This run uses the IHP SG13G2 PDK with a modified .lib file. The gates' delay, capacitance and power values were changed, so the results differ from those of the original IHP SG13G2. The other PDK files (.lef, .gds, wire RC) are unchanged.

`src/rtl/ticket_pkg.sv`:
```
// rtl/ticket_pkg.sv - shared state type, coin values and pricing helpers for the ticket vending controller
package ticket_pkg;

    typedef enum logic [2:0] {
        ST_SELECT   = 3'd0,
        ST_PAY      = 3'd1,
        ST_DISPENSE = 3'd2,
        ST_CHANGE   = 3'd3,
        ST_REFUND   = 3'd4
    } state_t;

    localparam logic [6:0] COIN1_VAL  = 7'd1;
    localparam logic [6:0] COIN5_VAL  = 7'd5;
    localparam logic [6:0] COIN10_VAL = 7'd10;
    localparam logic [6:0] COIN50_VAL = 7'd50;
    localparam logic [8:0] MONEY_MAX  = 9'd255;
    localparam int         TIMER_W    = 16;

    function automatic logic [3:0] price(input logic [1:0] ticket_type, input logic [1:0] ticket_count);
        return {2'b00, ticket_type} * {2'b00, ticket_count};
    endfunction

    function automatic logic [1:0] next_sel(input logic [1:0] sel);
        return (sel == 2'd3) ? 2'd1 : sel + 2'd1;
    endfunction

endpackage

```
`src/rtl/ticket_sell_ctrl_if.sv`:
```
// rtl/ticket_sell_ctrl_if.sv - coin/button inputs and display-stage outputs of the ticket vending controller
interface ticket_sell_ctrl_if;

    logic       coin1;
    logic       coin5;
    logic       coin10;
    logic       coin50;
    logic       btn_type;
    logic       btn_count;
    logic       btn_confirm;
    logic       btn_cancel;
    logic [7:0] money;
    logic [1:0] ticketType;
    logic [1:0] ticketCount;
    logic [7:0] moneyReturn;
    logic       ticket_out;
    logic       coin_reject;
    logic       busy;

    modport master (
        output coin1, coin5, coin10, coin50,
        output btn_type, btn_count, btn_confirm, btn_cancel,
        input  money, ticketType, ticketCount, moneyReturn,
        input  ticket_out, coin_reject, busy
    );

    modport slave (
        input  coin1, coin5, coin10, coin50,
        input  btn_type, btn_count, btn_confirm, btn_cancel,
        output money, ticketType, ticketCount, moneyReturn,
        output ticket_out, coin_reject, busy
    );

endinterface

```
`src/rtl/ticket_hold_timer.sv`:
```
// rtl/ticket_hold_timer.sv - loadable saturating down-counter; done while the count sits at zero
module ticket_hold_timer #(
    parameter int W = 16
) (
    input  logic         clk,
    input  logic         rst,
    input  logic         i_load,
    input  logic [W-1:0] i_load_val,
    input  logic         i_en,
    output logic         o_done
);

    logic [W-1:0] r_cnt;

    always_ff @(posedge clk) begin
        if (!rst) begin
            r_cnt <= '0;
        end else if (i_load) begin
            r_cnt <= i_load_val;
        end else if (i_en && (r_cnt != '0)) begin
            r_cnt <= r_cnt - 1'b1;
        end
    end

    assign o_done = (r_cnt == '0);

endmodule

```
`src/rtl/ticket_sell_ctrl.sv`:
```
// rtl/ticket_sell_ctrl.sv - ticket vending FSM; define TICKET_TIMEOUT_EN to refund automatically after an idle PAY period
module ticket_sell_ctrl
    import ticket_pkg::*;
#(
    parameter int HOLD_CYCLES    = 100,
    parameter int TIMEOUT_CYCLES = 5000
) (
    input  logic               clk,
    input  logic               rst,
    ticket_sell_ctrl_if.slave  io_sell
);

    localparam logic [TIMER_W-1:0] HOLD_LOAD    = TIMER_W'(HOLD_CYCLES - 1);
    localparam logic [TIMER_W-1:0] TIMEOUT_LOAD = TIMER_W'(TIMEOUT_CYCLES - 1);

    state_t       r_state, w_state_nxt;
    logic [7:0]   r_money, w_money_nxt;
    logic [1:0]   r_type, w_type_nxt;
    logic [1:0]   r_count, w_count_nxt;
    logic [7:0]   r_return, w_return_nxt;
    logic         r_ticket, w_ticket_nxt;
    logic         r_reject, w_reject_nxt;
    logic         r_busy, w_busy_nxt;

    logic [6:0]   w_coin_sum;
    logic         w_coin_any;
    logic [8:0]   w_money_sum;
    logic         w_overflow;
    logic [3:0]   w_price;
    logic         w_activity;
    logic         w_timeout;

    logic                w_tmr_load;
    logic [TIMER_W-1:0]  w_tmr_load_val;
    logic                w_tmr_en;
    logic                w_tmr_done;

    assign w_coin_sum  = (io_sell.coin1  ? COIN1_VAL  : 7'd0)
                       + (io_sell.coin5  ? COIN5_VAL  : 7'd0)
                       + (io_sell.coin10 ? COIN10_VAL : 7'd0)
                       + (io_sell.coin50 ? COIN50_VAL : 7'd0);
    assign w_coin_any  = (w_coin_sum != 7'd0);
    assign w_money_sum = {1'b0, r_money} + {2'b00, w_coin_sum};
    assign w_overflow  = (w_money_sum > MONEY_MAX);
    assign w_price     = price(r_type, r_count);
    assign w_activity  = w_coin_any | io_sell.btn_type | io_sell.btn_count
                       | io_sell.btn_confirm | io_sell.btn_cancel;

`ifdef TICKET_TIMEOUT_EN
    assign w_timeout = (r_state == ST_PAY) && !w_activity && w_tmr_done;
`else
    assign w_timeout = 1'b0;
`endif

    // One timer paces ticket pulses, holds change/refund and measures PAY idle time.
    ticket_hold_timer #(.W(TIMER_W)) u_timer (
        .clk        (clk),
        .rst        (rst),
        .i_load     (w_tmr_load),
        .i_load_val (w_tmr_load_val),
        .i_en       (w_tmr_en),
        .o_done     (w_tmr_done)
    );

    always_comb begin
        w_state_nxt    = r_state;
        w_money_nxt    = r_money;
        w_type_nxt     = r_type;
        w_count_nxt    = r_count;
        w_return_nxt   = r_return;
        w_ticket_nxt   = 1'b0;
        w_reject_nxt   = 1'b0;
        w_tmr_load     = 1'b0;
        w_tmr_load_val = HOLD_LOAD;
        w_tmr_en       = 1'b0;

        case (r_state)
            ST_SELECT: begin
                if (io_sell.btn_type)  w_type_nxt  = next_sel(r_type);
                if (io_sell.btn_count) w_count_nxt = next_sel(r_count);
                if (w_coin_any) begin
                    w_money_nxt    = w_money_sum[7:0];
                    w_state_nxt    = ST_PAY;
                    w_tmr_load     = 1'b1;
                    w_tmr_load_val = TIMEOUT_LOAD;
                end
            end
            ST_PAY: begin
                w_tmr_en       = 1'b1;
                w_tmr_load     = w_activity;
                w_tmr_load_val = TIMEOUT_LOAD;
                if (io_sell.btn_cancel || w_timeout) begin
                    w_return_nxt   = r_money;
                    w_money_nxt    = 8'd0;
                    w_reject_nxt   = w_coin_any;
                    w_state_nxt    = ST_REFUND;
                    w_tmr_load     = 1'b1;
                    w_tmr_load_val = HOLD_LOAD;
                end else if (io_sell.btn_confirm && ({4'b0000, w_price} <= r_money)) begin
                    // Coins arriving with an accepted confirm are turned away so the paid sum stays fixed.
                    w_reject_nxt   = w_coin_any;
                    w_state_nxt    = ST_DISPENSE;
                    w_ticket_nxt   = 1'b1;
                    w_tmr_load     = 1'b1;
                    w_tmr_load_val = {{(TIMER_W-3){1'b0}}, ({r_count, 1'b0} - 3'd1)};
                end else if (w_coin_any) begin
                    if (w_overflow) w_reject_nxt = 1'b1;
                    else            w_money_nxt  = w_money_sum[7:0];
                end
            end
            ST_DISPENSE: begin
                w_reject_nxt = w_coin_any;
                if (w_tmr_done) begin
                    w_return_nxt = r_money - {4'b0000, w_price};
                    w_money_nxt  = 8'd0;
                    w_state_nxt  = ST_CHANGE;
                    w_tmr_load   = 1'b1;
                end else begin
                    w_tmr_en     = 1'b1;
                    w_ticket_nxt = ~r_ticket;
                end
            end
            ST_CHANGE, ST_REFUND: begin
                w_reject_nxt = w_coin_any;
                if (w_tmr_done) begin
                    w_return_nxt = 8'd0;
                    w_type_nxt   = 2'd1;
                    w_count_nxt  = 2'd1;
                    w_state_nxt  = ST_SELECT;
                end else begin
                    w_tmr_en = 1'b1;
                end
            end
            default: begin
                w_state_nxt = ST_SELECT;
            end
        endcase

        w_busy_nxt = (w_state_nxt == ST_DISPENSE) || (w_state_nxt == ST_CHANGE)
                  || (w_state_nxt == ST_REFUND);
    end

    always_ff @(posedge clk) begin
        if (!rst) begin
            r_state  <= ST_SELECT;
            r_money  <= 8'd0;
            r_type   <= 2'd1;
            r_count  <= 2'd1;
            r_return <= 8'd0;
            r_ticket <= 1'b0;
            r_reject <= 1'b0;
            r_busy   <= 1'b0;
        end else begin
            r_state  <= w_state_nxt;
            r_money  <= w_money_nxt;
            r_type   <= w_type_nxt;
            r_count  <= w_count_nxt;
            r_return <= w_return_nxt;
            r_ticket <= w_ticket_nxt;
            r_reject <= w_reject_nxt;
            r_busy   <= w_busy_nxt;
        end
    end

    assign io_sell.money       = r_money;
    assign io_sell.ticketType  = r_type;
    assign io_sell.ticketCount = r_count;
    assign io_sell.moneyReturn = r_return;
    assign io_sell.ticket_out  = r_ticket;
    assign io_sell.coin_reject = r_reject;
    assign io_sell.busy        = r_busy;

endmodule
```
`src/flat_wrapper.sv`:
```
// flat-port wrapper written by rule: the top's interface ports become plain ports
module ticket_sell_ctrl_flat import ticket_pkg::*;
#(
    parameter int HOLD_CYCLES    = 100,
    parameter int TIMEOUT_CYCLES = 5000
)
  (clk, rst, io_sell_coin1, io_sell_coin5, io_sell_coin10, io_sell_coin50, io_sell_btn_type, io_sell_btn_count, io_sell_btn_confirm, io_sell_btn_cancel, io_sell_money, io_sell_ticketType, io_sell_ticketCount, io_sell_moneyReturn, io_sell_ticket_out, io_sell_coin_reject, io_sell_busy);
  ticket_sell_ctrl_if io_sell_i ();
  input  logic clk;
  input  logic rst;
  input wire logic [$bits(io_sell_i.coin1)-1:0] io_sell_coin1;
  input wire logic [$bits(io_sell_i.coin5)-1:0] io_sell_coin5;
  input wire logic [$bits(io_sell_i.coin10)-1:0] io_sell_coin10;
  input wire logic [$bits(io_sell_i.coin50)-1:0] io_sell_coin50;
  input wire logic [$bits(io_sell_i.btn_type)-1:0] io_sell_btn_type;
  input wire logic [$bits(io_sell_i.btn_count)-1:0] io_sell_btn_count;
  input wire logic [$bits(io_sell_i.btn_confirm)-1:0] io_sell_btn_confirm;
  input wire logic [$bits(io_sell_i.btn_cancel)-1:0] io_sell_btn_cancel;
  output wire logic [$bits(io_sell_i.money)-1:0] io_sell_money;
  output wire logic [$bits(io_sell_i.ticketType)-1:0] io_sell_ticketType;
  output wire logic [$bits(io_sell_i.ticketCount)-1:0] io_sell_ticketCount;
  output wire logic [$bits(io_sell_i.moneyReturn)-1:0] io_sell_moneyReturn;
  output wire logic [$bits(io_sell_i.ticket_out)-1:0] io_sell_ticket_out;
  output wire logic [$bits(io_sell_i.coin_reject)-1:0] io_sell_coin_reject;
  output wire logic [$bits(io_sell_i.busy)-1:0] io_sell_busy;
  assign io_sell_i.coin1 = io_sell_coin1;
  assign io_sell_i.coin5 = io_sell_coin5;
  assign io_sell_i.coin10 = io_sell_coin10;
  assign io_sell_i.coin50 = io_sell_coin50;
  assign io_sell_i.btn_type = io_sell_btn_type;
  assign io_sell_i.btn_count = io_sell_btn_count;
  assign io_sell_i.btn_confirm = io_sell_btn_confirm;
  assign io_sell_i.btn_cancel = io_sell_btn_cancel;
  assign io_sell_money = io_sell_i.money;
  assign io_sell_ticketType = io_sell_i.ticketType;
  assign io_sell_ticketCount = io_sell_i.ticketCount;
  assign io_sell_moneyReturn = io_sell_i.moneyReturn;
  assign io_sell_ticket_out = io_sell_i.ticket_out;
  assign io_sell_coin_reject = io_sell_i.coin_reject;
  assign io_sell_busy = io_sell_i.busy;
  ticket_sell_ctrl #(.HOLD_CYCLES(HOLD_CYCLES), .TIMEOUT_CYCLES(TIMEOUT_CYCLES)) u_core (.clk(clk), .rst(rst), .io_sell(io_sell_i));
endmodule
```
`config.mk`:
```
export PLATFORM = ihp-sg13g2
export DESIGN_NAME = ticket_sell_ctrl_flat
export DESIGN_NICKNAME = d
export VERILOG_FILES = /design/src/rtl/ticket_pkg.sv /design/src/rtl/ticket_sell_ctrl_if.sv /design/src/rtl/ticket_hold_timer.sv /design/src/rtl/ticket_sell_ctrl.sv /design/src/flat_wrapper.sv
export SDC_FILE = /design/constraint.sdc
export NUM_CORES = 1
export LEC_CHECK = 0
export ABC_CLOCK_PERIOD_IN_PS = 3100
export BUFFER_PORTS_ARGS = -buffer_cell sg13g2_buf_2
export CAP_MARGIN = 10
export CORE_ASPECT_RATIO = 0.6
export CORE_MARGIN = 17
export CORE_UTILIZATION = 30
export DETAILED_ROUTE_END_ITERATION = 8
export GPL_TIMING_DRIVEN = 0
export LIB_FILES = /design/modified/sg13g2_stdcell_typ_1p20V_25C.lib
export PLACE_DENSITY = 0.55
export SLEW_MARGIN = 25
export SYNTH_ARGS = -nofsm -noshare
export SYNTH_HDL_FRONTEND = slang
export SYNTH_SLANG_ARGS = --single-unit
export TNS_END_PERCENT = 100
```
`constraint.sdc`:
```
create_clock -name clk -period 3.1 [get_ports clk]
set_clock_uncertainty 0.1 [all_clocks]
set_input_delay 0.155 -clock clk [delete_from_list [all_inputs] [get_ports clk]]
set_output_delay 0.155 -clock clk [all_outputs]
set_load 0.02 [all_outputs]
```
`ihp-sg13g2_excerpts/config.mk`:
```
# From ihp-sg13g2/config.mk (excerpt)
# A value set with ?= is a default, which the design's own settings replace.
export DONT_USE_CELLS += \
sg13g2_lgcp_1 \
sg13g2_sighold \
sg13g2_slgcp_1 \
sg13g2_dfrbp_2
export CORE_MARGIN ?= 17.5
export PLACE_DENSITY ?= 0.65
export MIN_ROUTING_LAYER    ?= Metal2
export MAX_ROUTING_LAYER    ?= Metal5
```
`ihp-sg13g2_excerpts/tech.lef`:
```
# From ihp-sg13g2/lef/sg13g2_tech.lef (excerpt)
LAYER Metal2
  TYPE ROUTING ;
  DIRECTION VERTICAL ;
  PITCH 0.48 ;
  WIDTH 0.20 ;
END Metal2
LAYER Metal3
  TYPE ROUTING ;
  DIRECTION HORIZONTAL ;
  PITCH 0.42 ;
  WIDTH 0.20 ;
END Metal3
LAYER Metal4
  TYPE ROUTING ;
  DIRECTION VERTICAL ;
  PITCH 0.48 ;
  WIDTH 0.20 ;
END Metal4
LAYER Metal5
  TYPE ROUTING ;
  DIRECTION HORIZONTAL ;
  PITCH 0.42 ;
  WIDTH 0.20 ;
END Metal5
# From ihp-sg13g2/lef/sg13g2_stdcell.lef (excerpt)
SITE CoreSite
  CLASS CORE ;
  SIZE 0.48 BY 3.78 ;
END CoreSite
```
`ihp-sg13g2_excerpts/setRC.tcl`:
```
# From ihp-sg13g2/setRC.tcl (excerpt)
# Resistance in kohm and capacitance in pF, per um of wire. Final timing uses extracted values instead.
set_layer_rc -layer Metal2 -resistance 2.53519E-03 -capacitance 1.69121E-04
set_layer_rc -layer Metal3 -resistance 1.54329E-03 -capacitance 1.82832E-04
set_layer_rc -layer Metal4 -resistance 6.31424E-04 -capacitance 1.66454E-04
set_layer_rc -layer Metal5 -resistance 6.84051E-04 -capacitance 8.57431E-05
set_wire_rc -signal -resistance 2.07259E-03 -capacitance 1.73072E-04
set_wire_rc -clock -resistance 2.48603E-03 -capacitance 1.44812E-04
```
`ihp-sg13g2_excerpts/modified/cells.lib`:
```
/* modified .lib: these are not the original PDK's values */
/* Excerpt of the modified library that the flow read. Cells: for some kinds of gate, the type with
   the most instances after synthesis of the first run. It also covers part of the worst setup path
   after layout of the first run. Delay tables are given for some arcs of that path, cut to the rows
   and columns near its slews and loads. Where several tables fit an arc's edges, the slowest sets
   its delay; tables that set no delay on this path are left out. Further tables are examples, with
   their first few index points only. Everything else is left out. */
/* /design/modified/sg13g2_stdcell_typ_1p20V_25C.lib (modified) */
library (sg13g2_stdcell_typ_1p20V_25C) {
  delay_model : table_lookup;
  capacitive_load_unit (1,pf);
  leakage_power_unit : "1pW";
  time_unit : "1ns";
  voltage_unit : "1V";
  nom_voltage : 1.2;
  power_lut_template (POWER_7x7ds1) {
    variable_1 : input_transition_time;
    variable_2 : total_output_net_capacitance;
  }
  lu_table_template (TIMING_DELAY_7x7ds1) {
    variable_1 : input_net_transition;
    variable_2 : total_output_net_capacitance;
  }
  power_lut_template (passive_POWER_7x1ds1) {
    variable_1 : input_transition_time;
  }
  cell (sg13g2_a21o_2) {
    area : 14.5152;
    pin (X) {
      direction : "output";
      function : "((A1*A2)+B1)";
      timing () {
        related_pin : "A1";
        timing_sense : positive_unate;
        timing_type : combinational;
        when : "!B1";
        cell_fall (TIMING_DELAY_7x7ds1) {
          index_1 ("0.0186, 0.0966, 0.174");
          index_2 ("0.001, 0.0468, 0.078");
          values ( \
            "0.0755092, 0.125065, 0.149167", \
            "0.0954694, 0.145288, 0.169593", \
            "0.110312, 0.161107, 0.185491" \
          );
        }
      }
    }
    pin (A1) {
      direction : "input";
      capacitance : 0.00315962;
      rise_capacitance : 0.00312246;
      fall_capacitance : 0.00319678;
    }
    pin (A2) {
      direction : "input";
      capacitance : 0.00315269;
      rise_capacitance : 0.0031822;
      fall_capacitance : 0.00312319;
    }
    pin (B1) {
      direction : "input";
      capacitance : 0.0029959;
      rise_capacitance : 0.00304684;
      fall_capacitance : 0.00294495;
    }
  }
  cell (sg13g2_a21oi_1) {
    area : 9.072;
    cell_leakage_power : 176.295;
    pin (Y) {
      direction : "output";
      function : "!((A1*A2)+B1)";
      internal_power () {
        related_pin : "B1";
        rise_power (POWER_7x7ds1) {
          index_1 ("0.0186, 0.0966");
          index_2 ("0.001, 0.0234, 0.039");
          values ( \
            "0.00315284, 0.00378189, 0.00372386", \
            "0.00306927, 0.00343201, 0.00349954" \
          );
        }
      }
    }
    pin (A1) {
      direction : "input";
      capacitance : 0.00328517;
      rise_capacitance : 0.00325465;
      fall_capacitance : 0.00331569;
    }
    pin (A2) {
      direction : "input";
      capacitance : 0.00332394;
      rise_capacitance : 0.00337444;
      fall_capacitance : 0.00327344;
    }
    pin (B1) {
      direction : "input";
      capacitance : 0.00313734;
      rise_capacitance : 0.00321419;
      fall_capacitance : 0.00306049;
    }
  }
  cell (sg13g2_and2_1) {
    area : 9.072;
    cell_leakage_power : 163.756;
    pin (X) {
      direction : "output";
      function : "(A*B)";
      timing () {
        related_pin : "A";
        timing_sense : positive_unate;
        timing_type : combinational;
        cell_rise (TIMING_DELAY_7x7ds1) {
          index_1 ("0.0186, 0.0966, 0.174");
          index_2 ("0.001, 0.0234, 0.039");
          values ( \
            "0.0556899, 0.113469, 0.150179", \
            "0.0827292, 0.141326, 0.177972", \
            "0.100473, 0.159764, 0.1966" \
          );
        }
      }
    }
    pin (A) {
      direction : "input";
      capacitance : 0.00302565;
      rise_capacitance : 0.0030278;
      fall_capacitance : 0.00302348;
    }
    pin (B) {
      direction : "input";
      capacitance : 0.00301798;
      rise_capacitance : 0.0030815;
      fall_capacitance : 0.00295446;
    }
  }
  cell (sg13g2_buf_1) {
    area : 7.2576;
    cell_leakage_power : 200.777;
    pin (X) {
      direction : "output";
      function : "A";
      timing () {
        related_pin : "A";
        timing_sense : positive_unate;
        timing_type : combinational;
        cell_rise (TIMING_DELAY_7x7ds1) {
          index_1 ("0.0186, 0.0966");
          index_2 ("0.039, 0.0648, 0.108");
          values ( \
            "0.135057, 0.196196, 0.298324", \
            "0.163944, 0.224986, 0.32727" \
          );
        }
      }
    }
    pin (A) {
      direction : "input";
      capacitance : 0.00233129;
      rise_capacitance : 0.00236151;
      fall_capacitance : 0.00230107;
    }
  }
  cell (sg13g2_dfrbpq_1) {
    area : 48.9888;
    cell_leakage_power : 1133.35;
    pin (Q) {
      direction : "output";
      function : "IQ";
      timing () {
        related_pin : "CLK";
        timing_sense : non_unate;
        timing_type : rising_edge;
        cell_rise (TIMING_DELAY_7x7ds1) {
          index_1 ("0.0186, 0.0966");
          index_2 ("0.001, 0.0234, 0.039");
          values ( \
            "0.15006, 0.212694, 0.254277", \
            "0.186128, 0.249314, 0.291009" \
          );
        }
      }
    }
    pin (CLK) {
      direction : "input";
      capacitance : 0.00412682;
      rise_capacitance : 0.00442433;
      fall_capacitance : 0.00377973;
      internal_power () {
        rise_power (passive_POWER_7x1ds1) {
          index_1 ("0.0186, 0.0966, 0.174");
          values ( \
            "0.0122619, 0.0118332, 0.0118625" \
          );
        }
      }
    }
    pin (D) {
      direction : "input";
      capacitance : 0.00211523;
      rise_capacitance : 0.0021002;
      fall_capacitance : 0.00213028;
    }
    pin (RESET_B) {
      direction : "input";
      capacitance : 0.00757912;
      rise_capacitance : 0.00759392;
      fall_capacitance : 0.00756679;
    }
    ff (IQ,IQN) {
      clear : "RESET_B'";
      clocked_on : "CLK";
      next_state : "D";
    }
  }
  cell (sg13g2_inv_1) {
    area : 5.4432;
    cell_leakage_power : 121.596;
    pin (Y) {
      direction : "output";
      function : "!(A)";
      timing () {
        related_pin : "A";
        timing_sense : negative_unate;
        timing_type : combinational;
        cell_rise (TIMING_DELAY_7x7ds1) {
          index_1 ("0.0186, 0.0966");
          index_2 ("0.001, 0.0234");
          values ( \
            "0.0148066, 0.0611258", \
            "0.02868, 0.0917129" \
          );
        }
      }
    }
    pin (A) {
      direction : "input";
      capacitance : 0.00355564;
      rise_capacitance : 0.00361981;
      fall_capacitance : 0.00349148;
    }
  }
  cell (sg13g2_mux2_1) {
    area : 18.144;
    cell_leakage_power : 332.558;
    pin (X) {
      direction : "output";
      function : "(!S*A0)+(S*A1)";
      timing () {
        related_pin : "A0";
        timing_sense : positive_unate;
        timing_type : combinational;
        cell_rise (TIMING_DELAY_7x7ds1) {
          index_1 ("0.0186, 0.0966");
          index_2 ("0.001, 0.0234");
          values ( \
            "0.0723191, 0.136964", \
            "0.104828, 0.169777" \
          );
        }
      }
    }
    pin (A0) {
      direction : "input";
      capacitance : 0.00386496;
      rise_capacitance : 0.00392398;
      fall_capacitance : 0.00380593;
    }
    pin (A1) {
      direction : "input";
      capacitance : 0.00400961;
      rise_capacitance : 0.00406839;
      fall_capacitance : 0.00395082;
    }
    pin (S) {
      direction : "input";
      capacitance : 0.00701993;
      rise_capacitance : 0.00708426;
      fall_capacitance : 0.0069556;
    }
  }
  cell (sg13g2_nand2_1) {
    area : 7.2576;
    cell_leakage_power : 126.743;
    pin (Y) {
      direction : "output";
      function : "!(A*B)";
    }
    pin (A) {
      direction : "input";
      capacitance : 0.00378057;
      rise_capacitance : 0.00383521;
      fall_capacitance : 0.00372593;
    }
    pin (B) {
      direction : "input";
      capacitance : 0.00390134;
      rise_capacitance : 0.0040558;
      fall_capacitance : 0.00374686;
    }
  }
  cell (sg13g2_nand3b_1) {
    area : 12.7008;
    pin (Y) {
      direction : "output";
      function : "!(!A_N*B*C)";
      timing () {
        related_pin : "B";
        timing_sense : negative_unate;
        timing_type : combinational;
        cell_fall (TIMING_DELAY_7x7ds1) {
          index_1 ("0.0966, 0.174, 0.3294");
          index_2 ("0.001, 0.0234, 0.039");
          values ( \
            "0.0567195, 0.158157, 0.223809", \
            "0.0686111, 0.179928, 0.24679", \
            "0.0849009, 0.217504, 0.289434" \
          );
        }
      }
    }
    pin (A_N) {
      direction : "input";
      capacitance : 0.00291155;
      rise_capacitance : 0.0029508;
      fall_capacitance : 0.00287229;
    }
    pin (B) {
      direction : "input";
      capacitance : 0.00389475;
      rise_capacitance : 0.00403321;
      fall_capacitance : 0.00375627;
    }
    pin (C) {
      direction : "input";
      capacitance : 0.00391669;
      rise_capacitance : 0.00407561;
      fall_capacitance : 0.00375777;
    }
  }
  cell (sg13g2_nor2_1) {
    area : 7.2576;
    cell_leakage_power : 97.8497;
    pin (Y) {
      direction : "output";
      function : "!(A+B)";
    }
    pin (A) {
      direction : "input";
      capacitance : 0.00319271;
      rise_capacitance : 0.00316279;
      fall_capacitance : 0.00322264;
    }
    pin (B) {
      direction : "input";
      capacitance : 0.00306501;
      rise_capacitance : 0.00314241;
      fall_capacitance : 0.00298761;
    }
  }
  cell (sg13g2_nor2_2) {
    area : 10.8864;
    pin (Y) {
      direction : "output";
      function : "!(A+B)";
      timing () {
        related_pin : "B";
        timing_sense : negative_unate;
        timing_type : combinational;
        cell_rise (TIMING_DELAY_7x7ds1) {
          index_1 ("0.0186, 0.0966");
          index_2 ("0.001, 0.0234");
          values ( \
            "0.0264018, 0.0844196", \
            "0.0438472, 0.113256" \
          );
        }
      }
    }
    pin (A) {
      direction : "input";
      capacitance : 0.00609349;
      rise_capacitance : 0.00604548;
      fall_capacitance : 0.00614149;
    }
    pin (B) {
      direction : "input";
      capacitance : 0.00588454;
      rise_capacitance : 0.00603868;
      fall_capacitance : 0.00573039;
    }
  }
  cell (sg13g2_o21ai_1) {
    area : 9.072;
    cell_leakage_power : 246.948;
    pin (Y) {
      direction : "output";
      function : "!((A1+A2)*B1)";
      timing () {
        related_pin : "B1";
        timing_sense : negative_unate;
        timing_type : combinational;
        when : "(!A1 * A2)";
        cell_rise (TIMING_DELAY_7x7ds1) {
          index_1 ("0.0186, 0.0966");
          index_2 ("0.001, 0.0234, 0.039");
          values ( \
            "0.0264734, 0.104902, 0.157713", \
            "0.0504919, 0.148729, 0.202688" \
          );
        }
      }
      internal_power () {
        related_pin : "B1";
        rise_power (POWER_7x7ds1) {
          index_1 ("0.0186, 0.0966");
          index_2 ("0.001, 0.0234, 0.039");
          values ( \
            "0.00207137, 0.00269951, 0.00269018", \
            "0.00188378, 0.00241082, 0.00245849" \
          );
        }
      }
    }
    pin (A1) {
      direction : "input";
      capacitance : 0.00394471;
      rise_capacitance : 0.00405309;
      fall_capacitance : 0.00383634;
    }
    pin (A2) {
      direction : "input";
      capacitance : 0.0039085;
      rise_capacitance : 0.00412722;
      fall_capacitance : 0.00368978;
    }
    pin (B1) {
      direction : "input";
      capacitance : 0.00375527;
      rise_capacitance : 0.00386056;
      fall_capacitance : 0.00364998;
    }
  }
  cell (sg13g2_or2_1) {
    area : 9.072;
    cell_leakage_power : 225.194;
    pin (X) {
      direction : "output";
      function : "(A+B)";
      timing () {
        related_pin : "A";
        timing_sense : positive_unate;
        timing_type : combinational;
        cell_rise (TIMING_DELAY_7x7ds1) {
          index_1 ("0.0186, 0.0966");
          index_2 ("0.001, 0.0234, 0.039");
          values ( \
            "0.0332564, 0.0721812, 0.0978067", \
            "0.0551829, 0.0944165, 0.120073" \
          );
        }
      }
    }
    pin (A) {
      direction : "input";
      capacitance : 0.00254281;
      rise_capacitance : 0.00253308;
      fall_capacitance : 0.00255254;
    }
    pin (B) {
      direction : "input";
      capacitance : 0.00236603;
      rise_capacitance : 0.00241943;
      fall_capacitance : 0.00231263;
    }
  }
  cell (sg13g2_tiehi) {
    area : 7.2576;
    cell_leakage_power : 138.197;
    pin (L_HI) {
      direction : "output";
      function : "1";
    }
  }
  cell (sg13g2_xnor2_1) {
    area : 14.5152;
    cell_leakage_power : 309.68;
    pin (Y) {
      direction : "output";
      function : "!(A^B)";
      timing () {
        related_pin : "A";
        timing_sense : non_unate;
        timing_type : combinational;
        cell_rise (TIMING_DELAY_7x7ds1) {
          index_1 ("0.0186, 0.0966");
          index_2 ("0.001, 0.0234");
          values ( \
            "0.0456927, 0.156589", \
            "0.0688278, 0.18361" \
          );
        }
      }
    }
    pin (A) {
      direction : "input";
      capacitance : 0.0081516;
      rise_capacitance : 0.00819972;
      fall_capacitance : 0.00810347;
    }
    pin (B) {
      direction : "input";
      capacitance : 0.00737805;
      rise_capacitance : 0.00740893;
      fall_capacitance : 0.00734716;
    }
  }
}
```
# results with the modified .lib
* The excerpt's cells in the synthesized netlist of the first run *
instances and area
  cell type                      count  area (µm²)
  o21ai_1                        50     453.6
  nor2_1                         48     348.4
  dfrbpq_1                       42     2057.5
  a21oi_1                        41     372.0
  nand2_1                        37     268.5
  inv_1                          18     98.0
  buf_1                          14     101.6
  xnor2_1                        12     174.2
  and2_1                         10     90.7
  nand3b_1                       5      63.5
  or2_1                          5      45.4
  nor2_2                         3      32.7
  mux2_1                         2      36.3
  a21o_2                         1      14.5
  tiehi                          1      7.3
  types not in the excerpt (21)  142    1716.1
  all cells                      431    5880.1

* Cell delays on the worst setup path of the routed design of the first run *
With extracted wires. A load is pins plus wire; the timer also models wire resistance, so a delay can differ from the table's value at that load.

start of the path
  path type = flip-flop to flip-flop
  clock arrival at the launching flip-flop = 0.1496 ns

arcs
  cell type  pins    edges       input wire delay (ns)  input transition (ns)  fanout  load (pF)  cell delay (ns)
  dfrbpq_1   CLK->Q  rise->rise  0.0000                 0.0261                 2       0.0133     0.1878
  buf_8      A->X    rise->rise  0.0001                 0.0601                 2       0.0103     0.0677
  buf_1      A->X    rise->rise  0.0001                 0.0176                 8       0.0527     0.1662
  nand2_2    B->Y    rise->fall  0.0012                 0.1863                 8       0.0334     0.1163
  nor2_2     B->Y    fall->rise  0.0001                 0.0898                 2       0.0099     0.0695
  a221oi_1   B1->Y   rise->fall  0.0001                 0.0573                 1       0.0042     0.0493
  buf_4      A->X    fall->fall  0.0000                 0.0486                 7       0.0374     0.0865
  o21ai_1    A1->Y   fall->rise  0.0008                 0.0362                 2       0.0156     0.1780
  o21ai_1    A2->Y   rise->fall  0.0003                 0.1852                 5       0.0217     0.1931
  a21o_2     A1->X   fall->fall  0.0001                 0.1594                 3       0.0178     0.1260
  nor3_2     A->Y    fall->rise  0.0002                 0.0336                 6       0.0438     0.2259
  nand3b_1   B->Y    rise->fall  0.0007                 0.2610                 1       0.0046     0.0974
  o21ai_1    B1->Y   fall->rise  0.0000                 0.0643                 1       0.0041     0.0530

end of the path
  arrival = 1.7702 ns
  required time = 3.0272 ns
  path slack = 1.2570 ns

# results with the modified .lib
==> flow_summary.yaml, run 1 <==
run_status:
  status: "completed"
logic_synthesis:
  synthMuxAreaShare: 0.006171
  syn_inst: 431
  synth_seq_area_share: 0.3499
  synth_comb_area_leader: "simple AND/OR/NAND/NOR gates"
  yosysTopAreaCell: "dfrbpq_1"
  synthFlopType: "dfrbpq_1"
  synth.most_common_cell: "o21ai_1"
  synth-seq-cells: 42
  yosysWarnings: 1
  yosysUniqueCellTypes: 36
  synthXorXnorAreaFrac: 0.04196
  synth_common_cells: "o21ai_1 (50), nor2_1 (48), dfrbpq_1 (42)"
  syn-mean-instance-area_um2: 13.64
  syn_area_mm2: 0.005880
  yosysTopAreaCellShare: 0.3499
  synthSimpleGateAreaFrac: 0.3002
  synth-compound-area-share: 0.2175
  synth_area_leaders: "dfrbpq_1 (35%), o21ai_1 (7.7%), a21oi_1 (6.3%)"
clock_tree:
  clkSinkCount: 42
  clk_latency_ps: 160
  postCtsHoldBufs: 0
  cts_tree: "done"
  cts_buffers: 9
  cts_buffer_depth: 2
  cts_root_buf: "buf_8"
  cts_setup_buffers: 0
  cts_max_level: 3
  path_clk_slew_ps: 30
  ctsResizeCount: 0
floorplanning:
  rows: 28
  die_x_um: 214.7
  initial_core_util: 0.3087
  n_tap_cell: 0
  ios: 33
  fp.coreArea_mm2: 0.01905
  die_y_um: 142.5
  die_area_mm2: 0.03059
grt:
  grt_start_max_net_pins: 9
  grtUsagemetal4: 0.001181
  grt_overflow_total: 0
  grt_pass1_wl_um: 20640
  use_metal2: 0.1160
  gr-max-usage-layer: "Metal3"
  use_metal3: 0.1209
  grt_pass1_vias: 3367
  antenna_found_initial: 0
  grt_usage: 0.05984
timing:
  max_slew_margin: 0.8548
  final_max_slew_viol_count: 0
  period_minus_slack_ps: 1843
  max_freq_mhz: 542.6
  finalHoldViolCount: 0
  finalSetupViolCount: 0
  rsz0062_at_grt: "no"
  fin_tns_setup_ps: 0
  drv_fanout: 0
  period_share: 0.5945
  setup_slack_ps: 1257
  max_slew.worst_pin.slew_ps: 364.1
setup_path:
  crit_path_max_fanout: 8
  critical-path-slowest-cell: "nor3_2"
  crit_arrival_ps: 1770
  worst_path_most_repeated_cell: "o21ai_1"
  cp_slowest_stage_delay_ps: 230
  end_kind: "register"
  crit_type: "reg -> reg"
  start_kind: "register"
  path_cells: "buf_8 > buf_1 > nand2_2 > nor2_2 > a221oi_1 > buf_4 > o21ai_1 > o21ai_1 > a21o_2 > nor3_2 > nand3b_1 > o21ai_1"
  required_ps: 3030
place:
  dp_worst_setup_slack_ps: 1270
  place.port_buffers: 29
  hpwl_um: 10810
  placed_area_mm2: 0.006594
  routabilityCongestion: 0.4732
routing:
  post_drt_wl_per_cell_um: 24.69
  drt.antenna.violating_nets: 0
  drtIter0Drc: 244
  firstDrtPassIters: 4
  vias: 3303
  via_per_inst: 6.151
  drt-total-wl_um: 13260
  remaining_drc_errors: 0
final_layout:
  antenna_cells: 0
  final_nets: 543
  stdcell_area_mm2: 0.006893
  drive_gt1_frac: 0.1434
  layout-area-overhead-vs-synth_pct: 17.22
power_and_ir_drop:
  cellPowerDensity_mw_per_mm2: 359.6
  power.leakage_nw: 1812
  ir_worst_vdd_mv: 4.199
flow_run:
  max-cap-violations: 0
worst_hold_path:
  hp-class: "in -> reg"
flip-flops by register name, indices dropped and copies added, names as in the netlist:
signal,count
u_core.r_state,3
u_core.io_sell.ticketCount,2
u_core.io_sell.ticketType,2
u_core.io_sell.busy,1
u_core.io_sell.moneyReturn,8
u_core.io_sell.coin_reject,1
u_core.u_timer.r_cnt,16
u_core.io_sell.money,8
u_core.io_sell.ticket_out,1
kinds of logic after synthesis:
logic type / count (synthesis)
XOR/XNOR: 17
flip-flops: 42
multiplexers: 2
buffers and inverters: 49
other: 1
AO/OA/AOI/OAI: 126
AND/OR/NAND/NOR: 194
cell usage in the layout (no fill, tap or decap), types with 9 or more instances in the layout:
cell | netlist | routed
nand2_1 | 37 | 37
buf_4 | 6 | 12
nor2b_1 | 10 | 10
a21o_1 | 12 | 12
a22oi_1 | 9 | 9
nor3_1 | 22 | 22
tiehi | 1 | 42
inv_1 | 18 | 18
and2_1 | 10 | 10
xnor2_1 | 12 | 12
buf_2 | 4 | 33
a221oi_1 | 12 | 12
buf_8 | 7 | 16
o21ai_1 | 50 | 50
nand2b_1 | 15 | 15
a21oi_1 | 41 | 41
dfrbpq_1 | 42 | 42
nor2_1 | 48 | 48
buf_1 | 14 | 35
nand3_1 | 9 | 9
critical path: cells and delay by family, from the launching register on:
family                 cells  cell delay (ps)
AND/OR/NAND/NOR            4              520
buffers and inverters      3              330
AO/OA/AOI/OAI              5              600
flip-flops                 1              190
metal layers:
metal,vias to the layer above,wire length (um)
Metal2,1525,5646
Metal1,1713,-
Metal5,-,9
Metal3,63,7354
Metal4,2,251
final timing paths:
kind	to	slack, ps	depth (start not counted)	from
worst max-delay path	u_core.io_sell.money[5]$_SDFFE_PN0P_	1260	12	u_core.io_sell.ticketCount[0]$_SDFFE_PN1P_
worst min-delay path	u_core.io_sell.money[5]$_SDFFE_PN0P_	150	3	rst
worst max register to register	u_core.io_sell.money[5]$_SDFFE_PN0P_	1260	12	u_core.io_sell.ticketCount[0]$_SDFFE_PN1P_
worst min register to register	u_core.u_timer.r_cnt[15]$_SDFFE_PN0P_	170	2	u_core.u_timer.r_cnt[15]$_SDFFE_PN0P_
final cells by class:
cell class                 count  area, um^2
fill                        1280       12160
multi-input combinational    339        3328
sequential                    42        2058
timing repair buffer          50       415.5
buffer                        31       390.1
tie                           42       304.8
clock buffer                  15       299.4
inverter                      18       97.98
stage by stage:
step                      std cells  total power [mW]    util  hold WS, ps
after floorplan                 472             1.633       -        147.4
after global placement          501             1.826  0.3381        158.5
after detailed placement        522             1.861  0.3461        159.8
after CTS                       537             2.479  0.3618        150.4
after global routing            537             2.599  0.3618        152.3
final                           537             2.479  0.3618        148.0
power by group:
group          switching [mW]  internal, mW  total (mW)
clock network           0.184         0.425       0.611
logic                   0.500         0.380       0.881
registers              0.0431         0.944       0.987
(Power assumes the default switching activity.)
==> run 2: changes to the inputs <==
ABC_CLOCK_PERIOD_IN_PS = 1700   (was 3100)
clock period = 1.7 ns   (was 3.1 ns; I/O delays follow)
# results with the modified .lib
==> flow_summary.yaml, run 2 (synthesized netlist as in run 1, its figures left out) <==
floorplanning:
  initial_core_util: 0.3087
  die_area_mm2: 0.03059
  n_tap_cell: 0
  rows: 28
  fp.coreArea_mm2: 0.01905
  ios: 33
  die_y_um: 142.5
  die_x_um: 214.7
place:
  place.port_buffers: 29
  hpwl_um: 10810
  routabilityCongestion: 0.4732
power_and_ir_drop:
  switching_share: 0.2915
  cellPowerDensity_mw_per_mm2: 657.0
  ir_worst_vdd_mv: 6.932
  clkPwrFrac: 0.238
  power.leakage_nw: 1784
  p_comb_frac: 0.374
  switching_power_mw: 1.357
  p_int_mw: 3.296
  seqPwrFrac: 0.387
flow_run:
  max-cap-violations: 0
final_layout:
  final_util: 0.3718
  final_cell_mix: "o21ai_1 (50), nor2_1 (47), buf_2 (44), tiehi (42), dfrbpq_1 (41)"
  drive_gt1_frac: 0.1757
  mostFrequentLayoutCell: "o21ai_1"
  largest_reg_flops: 16
  final_nets: 558
  regMostFlops: "u_core.u_timer.r_cnt"
  fill_cells: 1279
  antenna_cells: 0
  layout-area-overhead-vs-synth_pct: 20.46
routing:
  remaining_drc_errors: 0
  drt-total-wl_um: 13560
  metal3_length_um: 7441
  wl_metal4_um: 370
  via_per_inst: 6.049
  vias: 3339
  firstDrtPassIters: 4
  drtIter0Drc: 234
  drt.antenna.violating_nets: 0
  post_drt_wl_per_cell_um: 24.57
  wl_metal2_um: 5741
clock_tree:
  postCtsHoldBufs: 0
  cts_tree: "done"
  cts_buffer_depth: 2
  clk_latency_ps: 150
  clkSinkCount: 42
  cts_max_level: 3
  cts_buffers: 9
  path_clk_slew_ps: 30
  cts_root_buf: "buf_8"
run_status:
  status: "completed"
timing:
  max_freq_mhz: 611.6
  rsz0062_at_grt: "yes"
  final_max_slew_viol_count: 0
  drv_fanout: 0
  max_slew_margin: 0.8539
  finalSetupViolCount: 0
  period_minus_slack_ps: 1635
  finalHoldViolCount: 0
  period_share: 0.9617
  max_slew.worst_pin.slew_ps: 366.3
  holdWs_ps: 79.05
setup_path:
  crit_type: "reg -> reg"
  path_cells: "buf_4 > buf_4 > nand2b_1 > a221oi_1 > a221oi_1 > buf_4 > o21ai_1 > buf_2 > o21ai_1 > buf_1 > a21o_2 > nor3_2 > buf_8 > nand3b_1 > o21ai_1"
  crit_path_max_fanout: 8
  cp_slowest_stage_delay_ps: 170
  start_kind: "register"
  critPathTopFamily: "buffers and inverters"
  critical-path-slowest-cell: "dfrbpq_1"
  end_kind: "register"
  required_ps: 1630
  crit_arrival_ps: 1560
  cp.buffers_inverters: 6
grt:
  grt_pass1_wl_um: 20830
  grt_overflow_total: 0
  grt_usage: 0.06036
  grt_pass1_vias: 3400
  antenna_found_initial: 0
  grt_start_max_net_pins: 9
worst_hold_path:
  hp-class: "in -> reg"
## run 2: power groups by stage
stage               combinational (mW)  clock, mW  sequential [mW]
finish                            1.74       1.11             1.80
global route                      1.89       1.18             1.82
CTS                               1.64       1.13             1.80
detailed placement                1.58          0             1.81
global placement                  1.52          0             1.81
floorplan                         1.13          0             1.85
## run 2: path summary, 6_finish.rpt
kind,startpoint,endpoint,slack (ps),cells past startpoint
worst min register to register,u_core.u_timer.r_cnt[15]$_SDFFE_PN0P_,u_core.u_timer.r_cnt[15]$_SDFFE_PN0P_,170,2
worst min-delay path,rst,u_core.io_sell.money[5]$_SDFFE_PN0P_,80,3
worst max-delay path,u_core.io_sell.money[0]$_SDFFE_PN0P_,u_core.io_sell.money[5]$_SDFFE_PN0P_,70,15
worst max register to register,u_core.io_sell.money[0]$_SDFFE_PN0P_,u_core.io_sell.money[5]$_SDFFE_PN0P_,70,15
## run 2: layer usage
layer / part of all wire / global-route usage / up-vias
Metal1: - / - / 1738
Metal4: 0.027 / 0.002066 / 2
Metal5: 0.00059 / 0 / -
Metal2: 0.42 / 0.1170 / 1533
Metal3: 0.55 / 0.1212 / 66
## run 2: layout make-up
cell class	instances	area, um^2	area share
Clock buffer	15	299.4	0.04226
Tie cell	42	304.8	0.04303
Buffer	31	390.1	0.05507
Multi-Input combinational cell	339	3355	0.4736
Timing Repair Buffer	65	575.2	0.08120
Sequential cell	42	2059	0.2907
Inverter	18	99.79	0.01409
## run 2: what timing repair did
| item | 4_1_cts | 5_1_grt |
|---|---|---|
| resized for setup | 4 | 12 |
| pin swaps | 4 | 14 |
| endpoints found under the setup margin | 28 | 35 |
| setup buffers | 4 | 11 |
## run 2: through the flow
| stage | power, mW | cells | worst slack [ps] | setup TNS [ps] | area, um^2 |
|---|---|---|---|---|---|
| floorplan | 2.978 | 472 | 240.4 | 0 | 6178 |
| global placement | 3.329 | 501 | 29.83 | 0 | 6441 |
| detailed placement | 3.394 | 522 | -130.4 | -2219 | 6594 |
| CTS | 4.570 | 541 | 0.6084 | 0 | 6947 |
| global route | 4.884 | 552 | -26.59 | -125.0 | 7083 |
| finish | 4.654 | 552 | 65.06 | 0 | 7083 |
## run 2: worst reg2reg max path, delay by kind of cell, from the launching register on
| family | cells | stage delay, ps |
|---|---|---|
| compound gates | 6 | 510 |
| flops | 1 | 170 |
| buf+inv | 6 | 520 |
| simple gates | 3 | 220 |
